Note: the PDK is modified. The flow below ran on IHP SG13G2 with a modified .lib file, in which the cells' delays, pin capacitances and power were randomly rescaled. The results are therefore not those of the original IHP SG13G2. The other PDK files (.lef, .gds, wire RC) are unchanged.

### config.mk
export PLATFORM = ihp-sg13g2
export DESIGN_NAME = config_loader
export DESIGN_NICKNAME = d
export VERILOG_FILES = /design/src/rtl/config_loader.sv
export SDC_FILE = /design/constraint.sdc
export NUM_CORES = 1
export LEC_CHECK = 0
export BUFFER_PORTS_ARGS = -buffer_cell sg13g2_buf_4
export CAP_MARGIN = 5
export CORE_AREA = 20 20 98 101
export CTS_CLUSTER_DIAMETER = 30
export CTS_CLUSTER_SIZE = 8
export DETAILED_ROUTE_END_ITERATION = 8
export DIE_AREA = 0 0 118 121
export LIB_FILES = /design/modified/sg13g2_stdcell_typ_1p20V_25C.lib
export SLEW_MARGIN = 10
export SYNTH_ARGS = -nofsm -noshare
export SYNTH_HDL_FRONTEND = slang
export SYNTH_SLANG_ARGS = --single-unit
### constraint.sdc
create_clock -name clk -period 1 [get_ports clk]
set_input_delay 0.1 -clock clk [delete_from_list [all_inputs] [get_ports clk]]
set_output_delay 0.1 -clock clk [all_outputs]
set_load 0.05 [all_outputs]
### src/rtl/config_loader.sv
// Serial config loader: shifts MEM_SIZE-bit words in LSB-first and strobes them into
// NUM_BLOCKS latch blocks in order. Define CONFIG_PARITY_EN for a per-word even-parity check.
module config_loader #(
    parameter int MEM_SIZE   = 16,
    parameter int NUM_BLOCKS = 4
) (
    input  logic                  clk,
    input  logic                  rst,
    input  logic                  start,
    input  logic                  cfg_valid,
    input  logic                  cfg_bit,
    output logic                  cfg_ready,
    output logic [MEM_SIZE-1:0]   config_out,
    output logic [NUM_BLOCKS-1:0] comb_set,
    output logic                  busy,
`ifdef CONFIG_PARITY_EN
    output logic                  done,
    output logic                  err
`else
    output logic                  done
`endif
);
    localparam int CNT_W = $clog2(MEM_SIZE + 1);
    localparam int IDX_W = $clog2(NUM_BLOCKS);
    localparam logic [IDX_W-1:0]      LAST_IDX = IDX_W'(NUM_BLOCKS - 1);
    localparam logic [NUM_BLOCKS-1:0] STROBE0  = NUM_BLOCKS'(1);
`ifdef CONFIG_PARITY_EN
    // The extra accept per word carries the parity bit, which never enters the word.
    localparam logic [CNT_W-1:0] LAST_CNT = CNT_W'(MEM_SIZE);
`else
    localparam logic [CNT_W-1:0] LAST_CNT = CNT_W'(MEM_SIZE - 1);
`endif

    typedef enum logic [2:0] {
        S_IDLE,
        S_SHIFT,
        S_COMMIT,
        S_DONE
`ifdef CONFIG_PARITY_EN
        , S_ERROR
`endif
    } state_t;

    state_t           state;
    logic [IDX_W-1:0] idx;
    logic [CNT_W-1:0] cnt;

    always_ff @(posedge clk or posedge rst) begin
        if (rst) begin
            state      <= S_IDLE;
            idx        <= '0;
            cnt        <= '0;
            config_out <= '0;
            comb_set   <= '0;
            cfg_ready  <= 1'b0;
            busy       <= 1'b0;
            done       <= 1'b0;
`ifdef CONFIG_PARITY_EN
            err        <= 1'b0;
`endif
        end else begin
            comb_set <= '0;
            if (start && (state != S_SHIFT) && (state != S_COMMIT)) begin
                state     <= S_SHIFT;
                idx       <= '0;
                cnt       <= '0;
                cfg_ready <= 1'b1;
                busy      <= 1'b1;
                done      <= 1'b0;
`ifdef CONFIG_PARITY_EN
                err       <= 1'b0;
`endif
            end else begin
                case (state)
                    S_SHIFT: begin
                        if (cfg_valid) begin
                            if (cnt == LAST_CNT) begin
                                cnt       <= '0;
                                cfg_ready <= 1'b0;
`ifdef CONFIG_PARITY_EN
                                if (cfg_bit != ^config_out) begin
                                    state <= S_ERROR;
                                    err   <= 1'b1;
                                    busy  <= 1'b0;
                                end else begin
                                    state    <= S_COMMIT;
                                    comb_set <= STROBE0 << idx;
                                end
`else
                                config_out <= {cfg_bit, config_out[MEM_SIZE-1:1]};
                                state      <= S_COMMIT;
                                comb_set   <= STROBE0 << idx;
`endif
                            end else begin
                                cnt        <= cnt + CNT_W'(1);
                                config_out <= {cfg_bit, config_out[MEM_SIZE-1:1]};
                            end
                        end
                    end
                    S_COMMIT: begin
                        // comb_set self-clears here, so the strobe is exactly one cycle wide
                        idx <= idx + IDX_W'(1);
                        if (idx == LAST_IDX) begin
                            state <= S_DONE;
                            busy  <= 1'b0;
                            done  <= 1'b1;
                        end else begin
                            state     <= S_SHIFT;
                            cfg_ready <= 1'b1;
                        end
                    end
                    default: ;
                endcase
            end
        end
    end
endmodule

### ihp-sg13g2_excerpts/config.mk
# Excerpt of ihp-sg13g2/config.mk
# The design's config.mk overrides what is set with ?=.
export DONT_USE_CELLS += \
sg13g2_lgcp_1 \
sg13g2_sighold \
sg13g2_slgcp_1 \
sg13g2_dfrbp_2
export IO_PLACER_V ?= Metal2
export IO_PLACER_H ?= Metal3
export CORE_MARGIN ?= 17.5
export PLACE_DENSITY ?= 0.65
export MIN_ROUTING_LAYER    ?= Metal2
export MAX_ROUTING_LAYER    ?= Metal5
### ihp-sg13g2_excerpts/tech.lef
# Excerpt of ihp-sg13g2/lef/sg13g2_tech.lef
LAYER Metal2
  TYPE ROUTING ;
  DIRECTION VERTICAL ;
  PITCH 0.48 ;
  WIDTH 0.20 ;
END Metal2
LAYER Metal3
  TYPE ROUTING ;
  DIRECTION HORIZONTAL ;
  PITCH 0.42 ;
  WIDTH 0.20 ;
END Metal3
LAYER Metal4
  TYPE ROUTING ;
  DIRECTION VERTICAL ;
  PITCH 0.48 ;
  WIDTH 0.20 ;
END Metal4
LAYER Metal5
  TYPE ROUTING ;
  DIRECTION HORIZONTAL ;
  PITCH 0.42 ;
  WIDTH 0.20 ;
END Metal5
# Excerpt of ihp-sg13g2/lef/sg13g2_stdcell.lef
SITE CoreSite
  CLASS CORE ;
  SIZE 0.48 BY 3.78 ;
END CoreSite
### ihp-sg13g2_excerpts/setRC.tcl
# Excerpt of ihp-sg13g2/setRC.tcl
# Resistance in kohm and capacitance in pF, per um of wire. Final timing uses extracted values instead.
set_layer_rc -layer Metal2 -resistance 2.53519E-03 -capacitance 1.69121E-04
set_layer_rc -layer Metal3 -resistance 1.54329E-03 -capacitance 1.82832E-04
set_layer_rc -layer Metal4 -resistance 6.31424E-04 -capacitance 1.66454E-04
set_layer_rc -layer Metal5 -resistance 6.84051E-04 -capacitance 8.57431E-05
set_wire_rc -signal -resistance 2.07259E-03 -capacitance 1.73072E-04
set_wire_rc -clock -resistance 2.48603E-03 -capacitance 1.44812E-04
### ihp-sg13g2_excerpts/modified/cells.lib
/* modified .lib: these are not the original PDK's values */
/* Excerpt of the modified library that the flow read. Cells: for some kinds of gate, the type with
   the most instances after synthesis of the first run. Some cells of the worst setup path after
   synthesis of the first run are included. Some of that path's arcs have their delay table, with
   only the index points near the path's slews and loads. Further tables are examples, with their
   first few index points only. Other cells, attributes and tables are omitted. */
/* /design/modified/sg13g2_stdcell_typ_1p20V_25C.lib (modified) */
library (sg13g2_stdcell_typ_1p20V_25C) {
  delay_model : table_lookup;
  capacitive_load_unit (1,pf);
  leakage_power_unit : "1pW";
  time_unit : "1ns";
  voltage_unit : "1V";
  nom_voltage : 1.2;
  power_lut_template (POWER_7x7ds1) {
    variable_1 : input_transition_time;
    variable_2 : total_output_net_capacitance;
  }
  lu_table_template (TIMING_DELAY_7x7ds1) {
    variable_1 : input_net_transition;
    variable_2 : total_output_net_capacitance;
  }
  power_lut_template (passive_POWER_7x1ds1) {
    variable_1 : input_transition_time;
  }
  cell (sg13g2_a21oi_1) {
    area : 9.072;
    cell_leakage_power : 162.557;
    pin (Y) {
      direction : "output";
      function : "!((A1*A2)+B1)";
      timing () {
        related_pin : "A1";
        timing_sense : negative_unate;
        timing_type : combinational;
        cell_rise (TIMING_DELAY_7x7ds1) {
          index_1 ("0.0186, 0.0966, 0.174");
          index_2 ("0.001, 0.0234");
          values ( \
            "0.0628597, 0.239462", \
            "0.0973481, 0.282957", \
            "0.116227, 0.319526" \
          );
        }
      }
    }
    pin (A1) {
      direction : "input";
      capacitance : 0.00286322;
    }
    pin (A2) {
      direction : "input";
      capacitance : 0.00289702;
    }
    pin (B1) {
      direction : "input";
      capacitance : 0.00273438;
    }
  }
  cell (sg13g2_and3_1) {
    area : 12.7008;
    cell_leakage_power : 151.062;
    pin (X) {
      direction : "output";
      function : "(A*B*C)";
      timing () {
        related_pin : "C";
        timing_sense : positive_unate;
        timing_type : combinational;
        cell_rise (TIMING_DELAY_7x7ds1) {
          index_1 ("0.0186, 0.0966, 0.174");
          index_2 ("0.001, 0.0234");
          values ( \
            "0.140034, 0.242521", \
            "0.17952, 0.282895", \
            "0.207779, 0.313137" \
          );
        }
      }
    }
    pin (A) {
      direction : "input";
      capacitance : 0.00225679;
    }
    pin (B) {
      direction : "input";
      capacitance : 0.00223782;
    }
    pin (C) {
      direction : "input";
      capacitance : 0.00224501;
    }
  }
  cell (sg13g2_buf_2) {
    area : 9.072;
    cell_leakage_power : 228.747;
    pin (X) {
      direction : "output";
      function : "A";
      timing () {
        related_pin : "A";
        timing_sense : positive_unate;
        timing_type : combinational;
        cell_fall (TIMING_DELAY_7x7ds1) {
          index_1 ("0.0186, 0.0966, 0.174");
          index_2 ("0.001, 0.0468");
          values ( \
            "0.0531115, 0.106634", \
            "0.084676, 0.13933", \
            "0.105428, 0.161739" \
          );
        }
      }
    }
    pin (A) {
      direction : "input";
      capacitance : 0.00256687;
    }
  }
  cell (sg13g2_dfrbpq_1) {
    area : 48.9888;
    cell_leakage_power : 556.462;
    pin (Q) {
      direction : "output";
      function : "IQ";
      timing () {
        related_pin : "CLK";
        timing_sense : non_unate;
        timing_type : rising_edge;
        cell_rise (TIMING_DELAY_7x7ds1) {
          index_1 ("0.0186, 0.0966");
          index_2 ("0.001, 0.0234");
          values ( \
            "0.184448, 0.261436", \
            "0.228782, 0.306448" \
          );
        }
      }
    }
    pin (CLK) {
      direction : "input";
      capacitance : 0.00265889;
      internal_power () {
        rise_power (passive_POWER_7x1ds1) {
          index_1 ("0.0186, 0.0966, 0.174");
          values ( \
            "0.00972118, 0.00938124, 0.00940447" \
          );
        }
      }
    }
    pin (D) {
      direction : "input";
      capacitance : 0.00136284;
    }
    pin (RESET_B) {
      direction : "input";
      capacitance : 0.00488319;
    }
    ff (IQ,IQN) {
      clear : "RESET_B'";
      clocked_on : "CLK";
      next_state : "D";
    }
  }
  cell (sg13g2_inv_1) {
    area : 5.4432;
    cell_leakage_power : 59.223;
    pin (Y) {
      direction : "output";
      function : "!(A)";
    }
    pin (A) {
      direction : "input";
      capacitance : 0.0030395;
    }
  }
  cell (sg13g2_inv_2) {
    area : 7.2576;
    pin (Y) {
      direction : "output";
      function : "!(A)";
      timing () {
        related_pin : "A";
        timing_sense : negative_unate;
        timing_type : combinational;
        cell_rise (TIMING_DELAY_7x7ds1) {
          index_1 ("0.0186, 0.0966");
          index_2 ("0.001, 0.0468, 0.078");
          values ( \
            "0.0200276, 0.0944184, 0.142855", \
            "0.0377031, 0.141922, 0.192301" \
          );
        }
      }
    }
    pin (A) {
      direction : "input";
      capacitance : 0.00601537;
    }
  }
  cell (sg13g2_mux2_1) {
    area : 18.144;
    cell_leakage_power : 440.947;
    pin (X) {
      direction : "output";
      function : "(!S*A0)+(S*A1)";
      timing () {
        related_pin : "A0";
        timing_sense : positive_unate;
        timing_type : combinational;
        cell_rise (TIMING_DELAY_7x7ds1) {
          index_1 ("0.0186, 0.0966");
          index_2 ("0.001, 0.0234");
          values ( \
            "0.0816506, 0.154637", \
            "0.118354, 0.191684" \
          );
        }
      }
      internal_power () {
        related_pin : "S";
        rise_power (POWER_7x7ds1) {
          index_1 ("0.0186, 0.0966");
          index_2 ("0.001, 0.0234, 0.039");
          values ( \
            "0.0111644, 0.0116326, 0.0116664", \
            "0.0110521, 0.0114965, 0.0115683" \
          );
        }
      }
    }
    pin (A0) {
      direction : "input";
      capacitance : 0.00241908;
    }
    pin (A1) {
      direction : "input";
      capacitance : 0.00250961;
    }
    pin (S) {
      direction : "input";
      capacitance : 0.00439377;
    }
  }
  cell (sg13g2_nand2_1) {
    area : 7.2576;
    cell_leakage_power : 146.242;
    pin (Y) {
      direction : "output";
      function : "!(A*B)";
    }
    pin (A) {
      direction : "input";
      capacitance : 0.00242418;
    }
    pin (B) {
      direction : "input";
      capacitance : 0.00250162;
    }
  }
  cell (sg13g2_nand3b_1) {
    area : 12.7008;
    pin (Y) {
      direction : "output";
      function : "!(!A_N*B*C)";
      timing () {
        related_pin : "B";
        timing_sense : negative_unate;
        timing_type : combinational;
        cell_fall (TIMING_DELAY_7x7ds1) {
          index_1 ("0.0966, 0.174");
          index_2 ("0.001, 0.0234");
          values ( \
            "0.0729251, 0.203345", \
            "0.0882143, 0.231336" \
          );
        }
      }
    }
    pin (A_N) {
      direction : "input";
      capacitance : 0.00186695;
    }
    pin (B) {
      direction : "input";
      capacitance : 0.0024974;
    }
    pin (C) {
      direction : "input";
      capacitance : 0.00251147;
    }
  }
  cell (sg13g2_nor2_1) {
    area : 7.2576;
    cell_leakage_power : 80.4358;
    pin (Y) {
      direction : "output";
      function : "!(A+B)";
      timing () {
        related_pin : "A";
        timing_sense : negative_unate;
        timing_type : combinational;
        cell_rise (TIMING_DELAY_7x7ds1) {
          index_1 ("0.0186, 0.0966, 0.174");
          index_2 ("0.001, 0.0234, 0.039");
          values ( \
            "0.0457232, 0.18848, 0.286339", \
            "0.0715156, 0.222404, 0.320592", \
            "0.0855301, 0.252004, 0.351444" \
          );
        }
      }
      internal_power () {
        related_pin : "B";
        rise_power (POWER_7x7ds1) {
          index_1 ("0.0186, 0.0966, 0.174");
          index_2 ("0.001, 0.0234, 0.039");
          values ( \
            "0.00191086, 0.00226826, 0.00227041", \
            "0.0018395, 0.00205158, 0.00208197", \
            "0.00197131, 0.00203266, 0.00204895" \
          );
        }
      }
    }
    pin (A) {
      direction : "input";
      capacitance : 0.00331434;
    }
    pin (B) {
      direction : "input";
      capacitance : 0.00318178;
    }
  }
  cell (sg13g2_o21ai_1) {
    area : 9.072;
    cell_leakage_power : 144.37;
    pin (Y) {
      direction : "output";
      function : "!((A1+A2)*B1)";
      timing () {
        related_pin : "A1";
        timing_sense : negative_unate;
        timing_type : combinational;
        cell_rise (TIMING_DELAY_7x7ds1) {
          index_1 ("0.0186, 0.0966, 0.174");
          index_2 ("0.001, 0.0234");
          values ( \
            "0.0848887, 0.284006", \
            "0.121092, 0.325161", \
            "0.144633, 0.360382" \
          );
        }
      }
    }
    pin (A1) {
      direction : "input";
      capacitance : 0.00306811;
    }
    pin (A2) {
      direction : "input";
      capacitance : 0.00303995;
    }
    pin (B1) {
      direction : "input";
      capacitance : 0.00292076;
    }
  }
  cell (sg13g2_or4_1) {
    area : 14.5152;
    cell_leakage_power : 218.432;
    pin (X) {
      direction : "output";
      function : "(A+B+C+D)";
      timing () {
        related_pin : "D";
        timing_sense : positive_unate;
        timing_type : combinational;
        cell_fall (TIMING_DELAY_7x7ds1) {
          index_1 ("0.0186, 0.0966");
          index_2 ("0.001, 0.0234");
          values ( \
            "0.156196, 0.252457", \
            "0.184899, 0.281554" \
          );
        }
      }
    }
    pin (A) {
      direction : "input";
      capacitance : 0.00256197;
    }
    pin (B) {
      direction : "input";
      capacitance : 0.00247218;
    }
    pin (C) {
      direction : "input";
      capacitance : 0.00243975;
    }
    pin (D) {
      direction : "input";
      capacitance : 0.00235847;
    }
  }
  cell (sg13g2_xnor2_1) {
    area : 14.5152;
    cell_leakage_power : 227.877;
    pin (Y) {
      direction : "output";
      function : "!(A^B)";
      timing () {
        related_pin : "A";
        timing_sense : non_unate;
        timing_type : combinational;
        cell_rise (TIMING_DELAY_7x7ds1) {
          index_1 ("0.0186, 0.0966, 0.174");
          index_2 ("0.001, 0.0234");
          values ( \
            "0.0734347, 0.25166", \
            "0.110616, 0.295087", \
            "0.133714, 0.332595" \
          );
        }
      }
    }
    pin (A) {
      direction : "input";
      capacitance : 0.00494718;
    }
    pin (B) {
      direction : "input";
      capacitance : 0.00447771;
    }
  }
}
# results with the modified .lib
* Word-level counts from Yosys, hierarchy flattened
Cells that the tools add are included.
Word-level totals: logic and storage cells 59, input bits 5, flip-flop bits (word level) 33
Operators by class: shifts and indexed selects 1, add/sub/neg operators 2, equality and inequality tests 9, muxes and demuxes 26, bitwise operators 1, reduce and logical (&&, ||, !) cells 12
Operators by type and width (number):
- 5-bit two-way mux | 4
- 4-bit two-way mux | 4
- 1-bit two-way mux | 10
- 3-bit two-way mux | 3
- 3-bit inequality test (second input constant) | 3
- 2-bit nonzero test | 4
- 2-bit two-way mux | 3
- 3-bit case mux with 2 select lines | 1
- 3-bit AND reduction | 2
- 5-bit by 1-bit adder with 5-bit output (second input constant) | 1
- 5-bit by 4-bit equality test with 1-bit output (second input constant) | 1
- 2-bit AND reduction | 2
- 4-bit AND reduction | 1
- 1-bit by 2-bit left shift with 4-bit output (first input constant) | 1
- 3-bit by 1-bit equality test with 1-bit output (second input constant) | 1
- 3-bit by 2-bit equality test with 1-bit output (second input constant) | 1
- 3-bit by 1-bit inequality test with 1-bit output (second input constant) | 1
- 3-bit by 2-bit inequality test with 1-bit output (second input constant) | 1
- 3-bit nonzero test | 1
- 2-bit by 1-bit adder with 2-bit output (second input constant) | 1
- 2-bit equality test (second input constant) | 1
- 1-bit logical AND | 2
- 1-bit case mux with 2 select lines | 1
- 1-bit inverter | 1

* Longest topological paths before layout
Gate-level depths: netlist of the first run.
depth after elaboration 5, gate-level depth with buffers 5, depth with buffers taken out 4

* Worst setup path after synthesis of the first run
OpenSTA, ideal clock, no wires.
path kind reg-to-reg, start register state[0], end register comb_set[1], arrival 0.806 ns, data required time 0.856 ns, library setup time 0.144 ns, stages on the path, launching flop included 6, slack 0.051 ns, cells stage by stage dfrbpq_1 nand3b_1 or4_1 buf_2 inv_2 and3_1
On the way: word-level cells in the longest chain between the ends 4, elaborated cells between the ends (all ways) 7, those cells by class 3 x eq/ne; 2 x mux; 2 x reduce/logical
RTL lines:
- from (decl) | line 44 | state_t state;
- from (signal assigned) | line 50 | state <= S_IDLE;
- from (signal assigned) | line 64 | state <= S_SHIFT;
- from (signal assigned) | line 91 | state <= S_COMMIT;
- 3-bit by 1-bit inequality test with 1-bit output | line 63 | if (start && (state != S_SHIFT) && (state != S_COMMIT)) begin
- 1-bit logical AND (2 in series) | line 63
- 4-bit two-way mux * | line 63
- to (signal assigned) | line 92 | comb_set <= STROBE0 << idx;
- to (decl) | line 14 | output logic [NUM_BLOCKS-1:0] comb_set,
Every way passes the cells marked *; elsewhere a longest branch is shown, timed or not. A chain may end at the register's enable or synchronous reset.

* Worst setup path in the final report of the first run
start register state[1], end register comb_set[1]
Same word-level chain as after synthesis.

* The excerpt's cells in the synthesized netlist of the first run
Cells by type:
- dfrbpq_1 | number 32, area of all instances 1567.6 µm²
- mux2_1 | number 16, area of all instances 290.3 µm²
- nor2_1 | number 8, area of all instances 58.1 µm²
- a21oi_1 | number 6, area of all instances 54.4 µm²
- o21ai_1 | number 6, area of all instances 54.4 µm²
- nand2_1 | number 6, area of all instances 43.5 µm²
- inv_1 | number 6, area of all instances 32.7 µm²
- xnor2_1 | number 4, area of all instances 58.1 µm²
- buf_2 | number 3, area of all instances 27.2 µm²
- and3_1 | number 2, area of all instances 25.4 µm²
- or4_1 | number 1, area of all instances 14.5 µm²
- nand3b_1 | number 1, area of all instances 12.7 µm²
- inv_2 | number 1, area of all instances 7.3 µm²
- other types (8) | number 13, area of all instances 121.6 µm²
- total | number 105, area of all instances 2367.8 µm²

* Cell delays on the worst setup path before layout of the first run
OpenSTA, ideal clock, no wires.
Start of the path: path kind reg-to-reg, clock arrival at the launching flip-flop 0.0000 ns
Arcs:
- dfrbpq_1 | timing arc CLK to Q, transitions rise to rise, slew at the input 0.0000 ns, fanout 7, load capacitance 0.0195 pF, cell delay 0.2373 ns
- nand3b_1 | timing arc B to Y, transitions rise to fall, slew at the input 0.1039 ns, fanout 3, load capacitance 0.0079 pF, cell delay 0.1148 ns
- or4_1 | timing arc D to X, transitions fall to fall, slew at the input 0.0886 ns, fanout 1, load capacitance 0.0025 pF, cell delay 0.1885 ns
- buf_2 | timing arc A to X, transitions fall to fall, slew at the input 0.0451 ns, fanout 6, load capacitance 0.0207 pF, cell delay 0.0870 ns
- inv_2 | timing arc A to Y, transitions fall to rise, slew at the input 0.0390 ns, fanout 2, load capacitance 0.0056 pF, cell delay 0.0329 ns
- and3_1 | timing arc C to X, transitions rise to rise, slew at the input 0.0256 ns, fanout 1, load capacitance 0.0014 pF, cell delay 0.1452 ns
End of the path: arrival 0.8056 ns, data required time 0.8562 ns, slack 0.0506 ns

# results with the modified .lib
==> flow_metrics.py, run 1 <==
metrics = {
    "grt": {
        "overflow": 0,
        "grt_max_degree": 9,
        "antenna_found_initial": 0,
        "grt_pass1_vias": 957,
        "grtUsageTotal_pct": 4.06,
        "grt_pass1_wl_um": 5980,
    },
    "timing": {
        "slew_viol_final": 0,
        "period_share_pct": 96.4,
        "slew_headroom_pct": 92.9,
        "timing_worst_slew_pin_value_ns": 0.177,
        "setup_viol": 0,
        "hold_viol_final": 0,
        "max_freq_ghz": 1.04,
        "layout_setup_ws_ns": 0.0358,
        "fin_skew_ns": 0.00213,
        "drv_fanout": 0,
        "finalCriticalPeriod_ns": 0.964,
        "grt_setup_unrepaired": "true",
    },
    "cts": {
        "tritoncts": "built",
        "clk_pin_slew_ns": 0.03,
        "cts_setup_buffers": 0,
        "hold_buffers": 0,
        "htreeDepth": 3,
        "numCtsBuffers": 9,
        "cts_root_buf": "buf_4",
        "insertion_delay_ns": 0.18,
        "cts_sinks": 32,
        "clk_path_buf_depth": 2,
        "cts-resized-gates": 0,
    },
    "route": {
        "vias": 863,
        "routed_via_density": 5.57,
        "remaining_drc_errors": 0,
        "ant_nets": 0,
        "drt_pass1_iterations": 4,
        "metal3_length_um": 1720,
        "wl_metal4_um": 3,
        "drtIter0Drc": 25,
        "routed_wire_length_per_instance_um": 24.0,
        "wl_metal2_um": 1990,
        "wl_um": 3710,
    },
    "critical_path": {
        "criticalPathCategory": "reg -> reg",
        "reg2reg_from": "state[1]$_DFFE_PP0P_",
        "worstPathMaxFanout": 4,
        "crit_chain": "nand3b_1 > or4_1 > inv_2 > and3_1",
        "worstSetupEndpointType": "register",
        "cp_slowest_cell": "or4_1",
        "startpoint": "state[1]$_DFFE_PP0P_",
        "worstPathArrival_ns": 1.01,
        "start_kind": "register",
        "crit_buf_inv": 1,
        "cp.required_ns": 1.04,
        "cp_top_family": "simple AND/OR/NAND/NOR gates",
        "slowest_delay_ns": 0.29,
    },
    "yosys": {
        "synth_cells": 105,
        "synth_fp_nets": 110,
        "synth_compound_area_share_pct": 5.13,
        "ys_seq_area_share_pct": 66.2,
        "post_synth_xor_area_fraction_pct": 2.45,
        "ys_types": 21,
        "ys_warn_count": 1,
        "muxShareOfSynthArea_pct": 12.3,
        "synth-simple-area-share_pct": 10.8,
        "ys_ff_latch": 32,
        "syn-cell-area_mm2": 0.00237,
        "synth_comb_area_leader": "multiplexers",
        "syn_avg_cell_area_um2": 22.6,
    },
    "floorplanning": {
        "die_h_um": 121,
        "initial_core_util_pct": 40.3,
        "core_mm2": 0.00588,
        "die_w_um": 118,
        "die_area_mm2": 0.0143,
        "taps": 0,
        "num_rows": 20,
        "num_io_pins": 28,
    },
    "final_layout": {
        "drive_gt1_share_pct": 23.9,
        "area_growth_pct": 26.1,
        "nets": 162,
        "n_antenna_cell": 0,
        "fin_util_pct": 50.8,
    },
    "power_and_ir_drop": {
        "power_leakage_nw": 246,
        "power_density_mw_per_mm2": 1480,
        "ir_worst_vdd_mv": 18.8,
        "power.total_w": 0.00443,
    },
    "flow_run": {
        "maxCapViolations": 0,
    },
    "placement": {
        "port_buffers": 27,
        "dp_slack_ns": 0.0348,
        "dp_hpwl_um": 2930,
        "place_congestion": 0.506,
    },
    "run_status": {
        "status": "completed",
    },
    "worst_hold_path": {
        "hold_class": "in -> reg",
        "min_from": "cfg_bit",
    },
}
power by group:
group	switching [W]	internal, W
sequential	0.000200	0.00206
combinational	0.000837	0.000703
clock	0.000267	0.000371
cells in the final DEF, fill, tap and decap left out, drive strengths merged:
cell type	netlist	routed
or4	1	1
a21oi	6	6
mux2	16	16
inv	7	7
a21o	1	1
and2	1	1
nand2	6	6
nor4	1	1
xnor2	4	4
buf	4	54
nor2	8	8
nor2b	2	2
nor3	3	3
nand2b	3	3
dfrbpq	32	32
nand3b	1	1
o21ai	6	6
and3	2	2
nand3	1	1
flip-flops by register name, summed over array words and instances, names as in the netlist:
| name | count |
|---|---|
| busy | 1 |
| cfg_ready | 1 |
| cnt | 5 |
| comb_set | 4 |
| config_out | 16 |
| done | 1 |
| idx | 2 |
| state | 2 |
synth_stat cells, drive strengths merged:
cell type | number | area [µm²]
nor4 | 1 | 10.9
a21o | 1 | 12.7
mux2 | 16 | 290
and2 | 1 | 9.07
o21ai | 6 | 54.4
a21oi | 6 | 54.4
nand2 | 6 | 43.5
and3 | 2 | 25.4
nor2 | 8 | 58.1
buf | 4 | 34.5
xnor2 | 4 | 58.1
inv | 7 | 39.9
dfrbpq | 32 | 1570
or4 | 1 | 14.5
nand2b | 3 | 27.2
nand3 | 1 | 9.07
nor3 | 3 | 27.2
nand3b | 1 | 12.7
nor2b | 2 | 18.1
logic make-up (layout without fill, tap and decap cells):
logic type             count (synthesis)  count (layout)
AND/OR/NAND/NOR                       29              29
multiplexers                          16              16
AO/OA/AOI/OAI                         13              13
XOR/XNOR                               4               4
flip-flops                            32              32
buffers and inverters                 11              61
routing by layer:
metal   share of wire, %  GRT usage [%]
Metal3                46           6.53
Metal2                54           10.2
Metal4             0.081              0
Metal5                 0              0
worst paths after layout:
kind,end,cells after the start,slack [ns]
setup / recovery,comb_set[1]$_DFF_PP0_,4,0.04
hold / removal,config_out[15]$_DFFE_PP0P_,2,0.11
setup reg to reg,comb_set[1]$_DFF_PP0_,4,0.04
hold reg to reg,cnt[4]$_DFFE_PP0P_,1,0.34
max in group asynchronous,config_out[10]$_DFFE_PP0P_,3,0.50
min in group asynchronous,config_out[7]$_DFFE_PP0P_,2,0.27
layout make-up:
cell class,count,area [µm²]
clock buffer,9,131
fill,325,2890
inverter,7,39.9
multi-input combinational,62,726
sequential,32,1570
timing repair buffer,45,523
metrics by stage:
step	instances	hold slack, ns	cell area [µm²]	setup TNS (ns)
2_1_floorplan	105	0.239	2370	0
3_3_place_gp	145	0.303	2850	0
3_5_place_dp	145	0.304	2850	0
4_1_cts	154	0.106	2980	0
5_1_grt	155	0.103	2990	-0.0296
6_report	155	0.112	2990	0
Power figures use the tool's default switching activity.
==> run 2: changes to the inputs <==
--- a/config.mk
+++ b/config.mk
@@ -5,13 +5,14 @@
 export SDC_FILE = /design/constraint.sdc
 export NUM_CORES = 1
 export LEC_CHECK = 0
+export ABC_AREA = 1
 export BUFFER_PORTS_ARGS = -buffer_cell sg13g2_buf_4
 export CAP_MARGIN = 5
-export CORE_AREA = 20 20 98 101
+export CORE_AREA = 20 20 106 109
 export CTS_CLUSTER_DIAMETER = 30
 export CTS_CLUSTER_SIZE = 8
 export DETAILED_ROUTE_END_ITERATION = 8
-export DIE_AREA = 0 0 118 121
+export DIE_AREA = 0 0 126 129
 export LIB_FILES = /design/modified/sg13g2_stdcell_typ_1p20V_25C.lib
 export SLEW_MARGIN = 10
 export SYNTH_ARGS = -nofsm -noshare
# results with the modified .lib
==> run 2 against run 1 <==
Flip-flop and latch count unchanged. Core utilization down 8.5 points. Combinational power up 7%. Maximum frequency down 0.97%. Clock-buffer cell count unchanged. Non-clock buffer count down 8. Worst setup slack worse by 0.0095 ns. Wire length up 2.5%. Critical path type unchanged. Largest power group unchanged.
==> flow_metrics.py, run 2 <==
metrics = {
    "critical_path": {
        "worstPathMaxFanout": 6,
        "start_kind": "register",
        "cp.required_ns": 1.05,
        "crit_chain": "inv_1 > nand3_1 > buf_4 > inv_2 > nand3_1 > buf_4 > nand2_1 > nand2_1 > inv_1",
        "slowest_delay_ns": 0.22,
        "cp_slowest_cell": "dfrbpq_1",
        "criticalPathCategory": "reg -> reg",
        "reg2regPathDepth": 9,
        "worstSetupEndpointType": "register",
        "worstPathArrival_ns": 1.02,
    },
    "placement": {
        "post_dp_cell_area_mm2": 0.00284,
        "dp_hpwl_um": 2880,
        "port_buffers": 27,
        "place_congestion": 0.463,
        "dp.cells": 152,
    },
    "grt": {
        "grt_pass1_wl_um": 5770,
        "grt_max_degree": 9,
        "grt_pass1_vias": 939,
        "top_usage_layer": "Metal2",
        "grtUsageTotal_pct": 3.45,
        "globalRoutemetal4Util_pct": 0,
        "grt.metal3_usage_pct": 5.05,
        "antenna_found_initial": 0,
        "overflow": 0,
        "grtUsagemetal2_pct": 9.37,
    },
    "flow_run": {
        "maxCapViolations": 0,
    },
    "power_and_ir_drop": {
        "p_sw_share_pct": 29.4,
        "ir_worst_vdd_mv": 14.1,
        "clkPwrFrac_pct": 13.9,
        "power_leakage_nw": 339,
        "seqPwrFrac_pct": 49.7,
        "power.internal_w": 0.00321,
        "power.total_w": 0.00454,
        "switching_power_w": 0.00134,
        "power.share.combinational_pct": 36.3,
        "power_density_mw_per_mm2": 1510,
    },
    "final_layout": {
        "final_common_cell": "buf_4",
        "final_area_mm2": 0.00300,
        "final_cell_mix": "38 x buf_4, 32 x dfrbpq_1, 29 x nand2_1, 14 x mux2_1, 13 x nand3_1",
        "drive_gt1_share_pct": 28.2,
        "final-instance-count-excl-fill": 163,
        "largest_reg_flops": 16,
        "nets": 170,
        "regMostFlops": "config_out",
        "top_regs": "config_out x16, cnt x5, comb_set x4",
        "area_growth_pct": 25.1,
        "n_antenna_cell": 0,
    },
    "floorplanning": {
        "die_area_mm2": 0.0163,
        "core_mm2": 0.00711,
        "taps": 0,
        "initial_core_util_pct": 33.8,
        "num_io_pins": 28,
        "die_h_um": 129,
        "die_w_um": 126,
        "num_rows": 22,
    },
    "timing": {
        "slew_viol_final": 0,
        "slew_headroom_pct": 92.2,
        "fin_skew_ns": 0.00290,
        "setup_viol": 0,
        "period_share_pct": 97.4,
        "finalCriticalPeriod_ns": 0.974,
        "drv_fanout": 0,
        "max_freq_ghz": 1.03,
        "timing_worst_slew_pin_value_ns": 0.196,
        "hold_viol_final": 0,
    },
    "yosys": {
        "synth_fp_nets": 125,
        "ys_ff_latch": 32,
        "synth_flop_cell": "dfrbpq_1",
        "synth_common_cells": "32 x dfrbpq_1, 29 x nand2_1, 14 x mux2_1, 13 x nand3_1, 11 x inv_1",
        "ys_types": 15,
        "synth_top_area_share_pct": 65.3,
        "synth_most_common_cell": "dfrbpq_1",
        "netlist_top_cells_area": "dfrbpq_1 65%, mux2_1 11%, nand2_1 8.8%",
        "syn-cell-area_mm2": 0.00240,
        "synth_cells": 120,
        "yosysTopAreaCell": "dfrbpq_1",
        "ys_seq_area_share_pct": 65.3,
        "syn_avg_cell_area_um2": 20.0,
        "ys_warn_count": 1,
    },
    "cts": {
        "cts_sinks": 32,
        "htreeDepth": 3,
        "clk_path_buf_depth": 2,
        "insertion_delay_ns": 0.18,
        "cts_root_buf": "buf_4",
        "numCtsBuffers": 9,
        "tritoncts": "built",
        "clk_pin_slew_ns": 0.03,
    },
    "worst_hold_path": {
        "holdPathStages": 2,
        "hold_class": "in -> reg",
    },
    "route": {
        "drtIter0Drc": 33,
        "drt_pass1_iterations": 4,
        "vias": 909,
        "wl_um": 3800,
        "remaining_drc_errors": 0,
        "ant_nets": 0,
        "routed_via_density": 5.58,
        "routed_wire_length_per_instance_um": 23.3,
    },
    "run_status": {
        "status": "completed",
    },
}
run 2: layout make-up:
| type | count | area (µm²) |
|---|---|---|
| clock buffers | 9 | 131 |
| fillers | 428 | 4100 |
| inverters | 12 | 67.1 |
| multi-input cells | 73 | 735 |
| flip-flops and latches | 32 | 1570 |
| repair buffers | 37 | 504 |
run 2: per-stage QoR:
step / util [%] / hold WS [ns] / worst slack, ns / setup TNS, ns
2_1_floorplan: - / 0.243 / 0.0381 / 0
3_3_place_gp: 40.0 / 0.306 / 0.107 / 0
3_5_place_dp: 40.0 / 0.303 / 0.0510 / 0
4_1_cts: 41.8 / 0.111 / 0.0330 / 0
5_1_grt: 42.3 / 0.103 / -0.0662 / -0.219
6_report: 42.3 / 0.117 / 0.0263 / 0
run 2: what timing repair did:
| item | in CTS | in global routing |
|---|---|---|
| hold buffers | 0 | 0 |
| setup buffers | 0 | 2 |
| resized for setup | 0 | 1 |
| hold endpoints to repair | 0 | 0 |
| endpoints found under the setup margin | 0 | 8 |
run 2: logic make-up (layout without fill, tap and decap cells):
family | after synthesis | in the layout | share of synthesized area, %
simple gates | 54 | 54 | 17.7
xor+xnor | 1 | 1 | 0.604
mux | 14 | 14 | 10.6
flops | 32 | 32 | 65.3
compound gates | 4 | 4 | 1.51
buf+inv | 15 | 58 | 4.31
run 2: critical path, delay by kind of cell (launching register included):
kind | cells | cell delay (ns)
buffers and inverters | 5 | 0.34
flip-flops | 1 | 0.22
AND/OR/NAND/NOR | 4 | 0.28
run 2: power groups by stage:
stage | logic [W] | clock network (W) | registers (W)
floorplan | 0.000596 | 0 | 0.00272
global placement | 0.00164 | 0 | 0.00226
detailed placement | 0.00164 | 0 | 0.00228
CTS | 0.00165 | 0.000654 | 0.00227
global route | 0.00176 | 0.000697 | 0.00230
finish | 0.00165 | 0.000634 | 0.00226
run 2: worst paths after layout:
| path | from | end | slack, ns |
|---|---|---|---|
| worst max-delay path | state[1]$_DFFE_PP0P_ | state[1]$_DFFE_PP0P_ | 0.03 |
| worst min-delay path | cfg_bit | config_out[15]$_DFFE_PP0P_ | 0.12 |
| worst max register to register | state[1]$_DFFE_PP0P_ | state[1]$_DFFE_PP0P_ | 0.03 |
| worst min register to register | cfg_ready$_DFFE_PP0P_ | cfg_ready$_DFFE_PP0P_ | 0.31 |
| max in group asynchronous | rst | config_out[12]$_DFFE_PP0P_ | 0.51 |
| min in group asynchronous | rst | config_out[9]$_DFFE_PP0P_ | 0.30 |
run 2: metal layers:
metal   wire [µm]  part of all wire [%]  vias to the layer above
Metal1          -                     -                      496
Metal2       2310                    61                      401
Metal3       1440                    38                       12
Metal4         54                   1.4                        0
Metal5          0                     0                        -
==> run 3: changes to the inputs <==
--- a/config.mk
+++ b/config.mk
@@ -8,11 +8,11 @@
 export ABC_AREA = 1
 export BUFFER_PORTS_ARGS = -buffer_cell sg13g2_buf_4
 export CAP_MARGIN = 5
-export CORE_AREA = 20 20 106 109
+export CORE_AREA = 20 20 98 117
 export CTS_CLUSTER_DIAMETER = 30
 export CTS_CLUSTER_SIZE = 8
 export DETAILED_ROUTE_END_ITERATION = 8
-export DIE_AREA = 0 0 126 129
+export DIE_AREA = 0 0 118 137
 export LIB_FILES = /design/modified/sg13g2_stdcell_typ_1p20V_25C.lib
 export SLEW_MARGIN = 10
 export SYNTH_ARGS = -nofsm -noshare
# results with the modified .lib
==> run 3 against run 2 <==
Critical path depth down 4. Worst setup slack better by 0.038 ns. Core utilization down 0.16 points. Flip-flop and latch count unchanged. First-iteration DRC count decreased by 27%. Die area decreased by 0.54%. Hold slack got worse by 0.0035 ns. Clock-buffer cell count unchanged. Non-clock buffer count increased by 1. Power fell by 0.57%. Final area fell by 1.1%. Clock power rose by 2%. Critical path type unchanged. Largest cell class unchanged.
==> flow_metrics.py, run 3 (synthesized netlist as in run 2, its figures left out) <==
metrics = {
    "run_status": {
        "status": "completed",
    },
    "cts": {
        "cts_sinks": 32,
        "numCtsBuffers": 9,
        "cts-resized-gates": 0,
        "clk_path_buf_depth": 2,
        "hold_buffers": 0,
        "cts_root_buf": "buf_4",
        "clk_pin_slew_ns": 0.03,
        "cts_setup_buffers": 0,
        "insertion_delay_ns": 0.18,
        "htreeDepth": 3,
        "tritoncts": "built",
    },
    "final_layout": {
        "drive_gt1_share_pct": 23.8,
        "multiInputGateArea_um2": 731,
        "regMostFlops": "config_out",
        "largest_reg_flops": 16,
        "nFillCells": 430,
        "top_regs": "config_out x16, cnt x5, comb_set x4",
        "area_growth_pct": 23.7,
        "regArea_mm2": 0.00157,
        "final_cell_mix": "36 x buf_4, 32 x dfrbpq_1, 29 x nand2_1, 14 x mux2_1, 13 x nand3_1",
        "fin_util_pct": 42.1,
        "n_antenna_cell": 0,
        "final_common_cell": "buf_4",
        "nets": 171,
    },
    "timing": {
        "drv_fanout": 0,
        "slew_headroom_pct": 92.8,
        "layout_setup_ws_ns": 0.0648,
        "grt_setup_unrepaired": "true",
        "hold_viol_final": 0,
        "finalCriticalPeriod_ns": 0.935,
        "fin_skew_ns": 0.00243,
        "timing_worst_slew_pin_value_ns": 0.180,
        "max_freq_ghz": 1.07,
        "period_share_pct": 93.5,
        "slew_viol_final": 0,
        "tns_ns": 0,
        "setup_viol": 0,
    },
    "route": {
        "routed_wire_length_per_instance_um": 23.1,
        "routed_via_density": 5.41,
        "drt_pass1_iterations": 3,
        "remaining_drc_errors": 0,
        "vias": 887,
        "ant_nets": 0,
        "drtIter0Drc": 24,
        "wl_um": 3790,
    },
    "placement": {
        "dp_slack_ns": 0.0830,
        "dp_hpwl_um": 3030,
        "port_buffers": 27,
        "place_congestion": 0.504,
    },
    "floorplanning": {
        "die_w_um": 118,
        "num_rows": 24,
        "die_h_um": 137,
        "num_io_pins": 28,
        "die_area_mm2": 0.0162,
        "taps": 0,
        "core_mm2": 0.00705,
        "initial_core_util_pct": 34.1,
    },
    "grt": {
        "grt_pass1_wl_um": 6080,
        "overflow": 0,
        "antenna_found_initial": 0,
        "grt_max_degree": 9,
        "grtUsageTotal_pct": 3.58,
        "grt_pass1_vias": 920,
    },
    "power_and_ir_drop": {
        "power.internal_w": 0.00317,
        "clkPwrFrac_pct": 14.3,
        "power_leakage_nw": 335,
        "ir_worst_vdd_mv": 5.97,
        "power.share.combinational_pct": 35.5,
        "seqPwrFrac_pct": 50.3,
        "switching_power_w": 0.00135,
        "p_sw_share_pct": 29.8,
        "power_density_mw_per_mm2": 1520,
    },
    "worst_hold_path": {
        "hold_class": "in -> reg",
        "min_from": "cfg_bit",
        "holdPathStages": 2,
        "min_to": "config_out[15]$_DFFE_PP0P_",
    },
    "critical_path": {
        "cp.required_ns": 1.05,
        "reg2reg_from": "state[1]$_DFFE_PP0P_",
        "worstPathMaxFanout": 8,
        "startpoint": "state[1]$_DFFE_PP0P_",
        "criticalPathCategory": "reg -> reg",
        "worstPathArrival_ns": 0.98,
        "regToRegSetupSlack_ns": 0.06,
        "reg2regPathDepth": 5,
        "start_kind": "register",
        "worstSetupEndpointType": "register",
        "rr_endpoint": "config_out[6]$_DFFE_PP0P_",
    },
    "flow_run": {
        "maxCapViolations": 0,
    },
}
[run 3: cell types whose count changed in the layout (fill, tap and decap cells not counted)]
| cell | previous run | this run |
|---|---|---|
| nor2_1 | 7 | 8 |
| buf_8 | 1 | 0 |
| buf_1 | 2 | 9 |
| nor2_2 | 1 | 0 |
| buf_4 | 38 | 36 |
| buf_2 | 5 | 2 |
[run 3: final cells by class]
| cell class | count | area share (%) |
|---|---|---|
| Sequential cell | 32 | 52.7 |
| Multi-Input combinational cell | 73 | 24.6 |
| Timing Repair Buffer | 38 | 16.0 |
| Clock buffer | 9 | 4.40 |
| Inverter | 12 | 2.26 |
[run 3: worst max path at each step]
stage,slack [ns],end,cells after the start
3_3_place_gp,0.11,config_out[1]$_DFFE_PP0P_,5
3_5_place_dp,0.08,config_out[6]$_DFFE_PP0P_,5
6_report,0.06,config_out[6]$_DFFE_PP0P_,5
4_1_cts,0.07,config_out[6]$_DFFE_PP0P_,5
2_1_floorplan,0.04,busy$_DFFE_PP0P_,1
5_1_grt,-0.002,comb_set[0]$_DFF_PP0_,5
[run 3: per-stage QoR]
stage	total power, W	std cells	hold WS, ns	area (µm²)
2_1_floorplan	0.00332	120	0.243	2400
3_3_place_gp	0.00388	155	0.300	2840
3_5_place_dp	0.00391	155	0.304	2840
4_1_cts	0.00457	164	0.108	2970
5_1_grt	0.00473	164	0.0954	2970
6_report	0.00452	164	0.114	2970
[run 3: critical path, cell delays in order, from the launching register on]
cell and delay [ns]:
dfrbpq_1 0.22, inv_1 0.05, nand3_1 0.12, buf_1 0.13
buf_2 0.12, mux2_1 0.15
[run 3: layer usage]
layer | track usage, % | routed length, µm | vias to the layer above
Metal5 | 0 | 0 | -
Metal4 | 0 | 18 | 0
Metal1 | - | - | 504
Metal2 | 9.42 | 2090 | 379
Metal3 | 5.35 | 1680 | 4
[run 3: power groups by stage]
stage / logic (W) / registers, W / clock network (W)
floorplan: 0.000596 / 0.00272 / 0
global placement: 0.00161 / 0.00227 / 0
detailed placement: 0.00163 / 0.00229 / 0
CTS: 0.00163 / 0.00228 / 0.000660
global route: 0.00171 / 0.00232 / 0.000709
finish: 0.00160 / 0.00227 / 0.000644
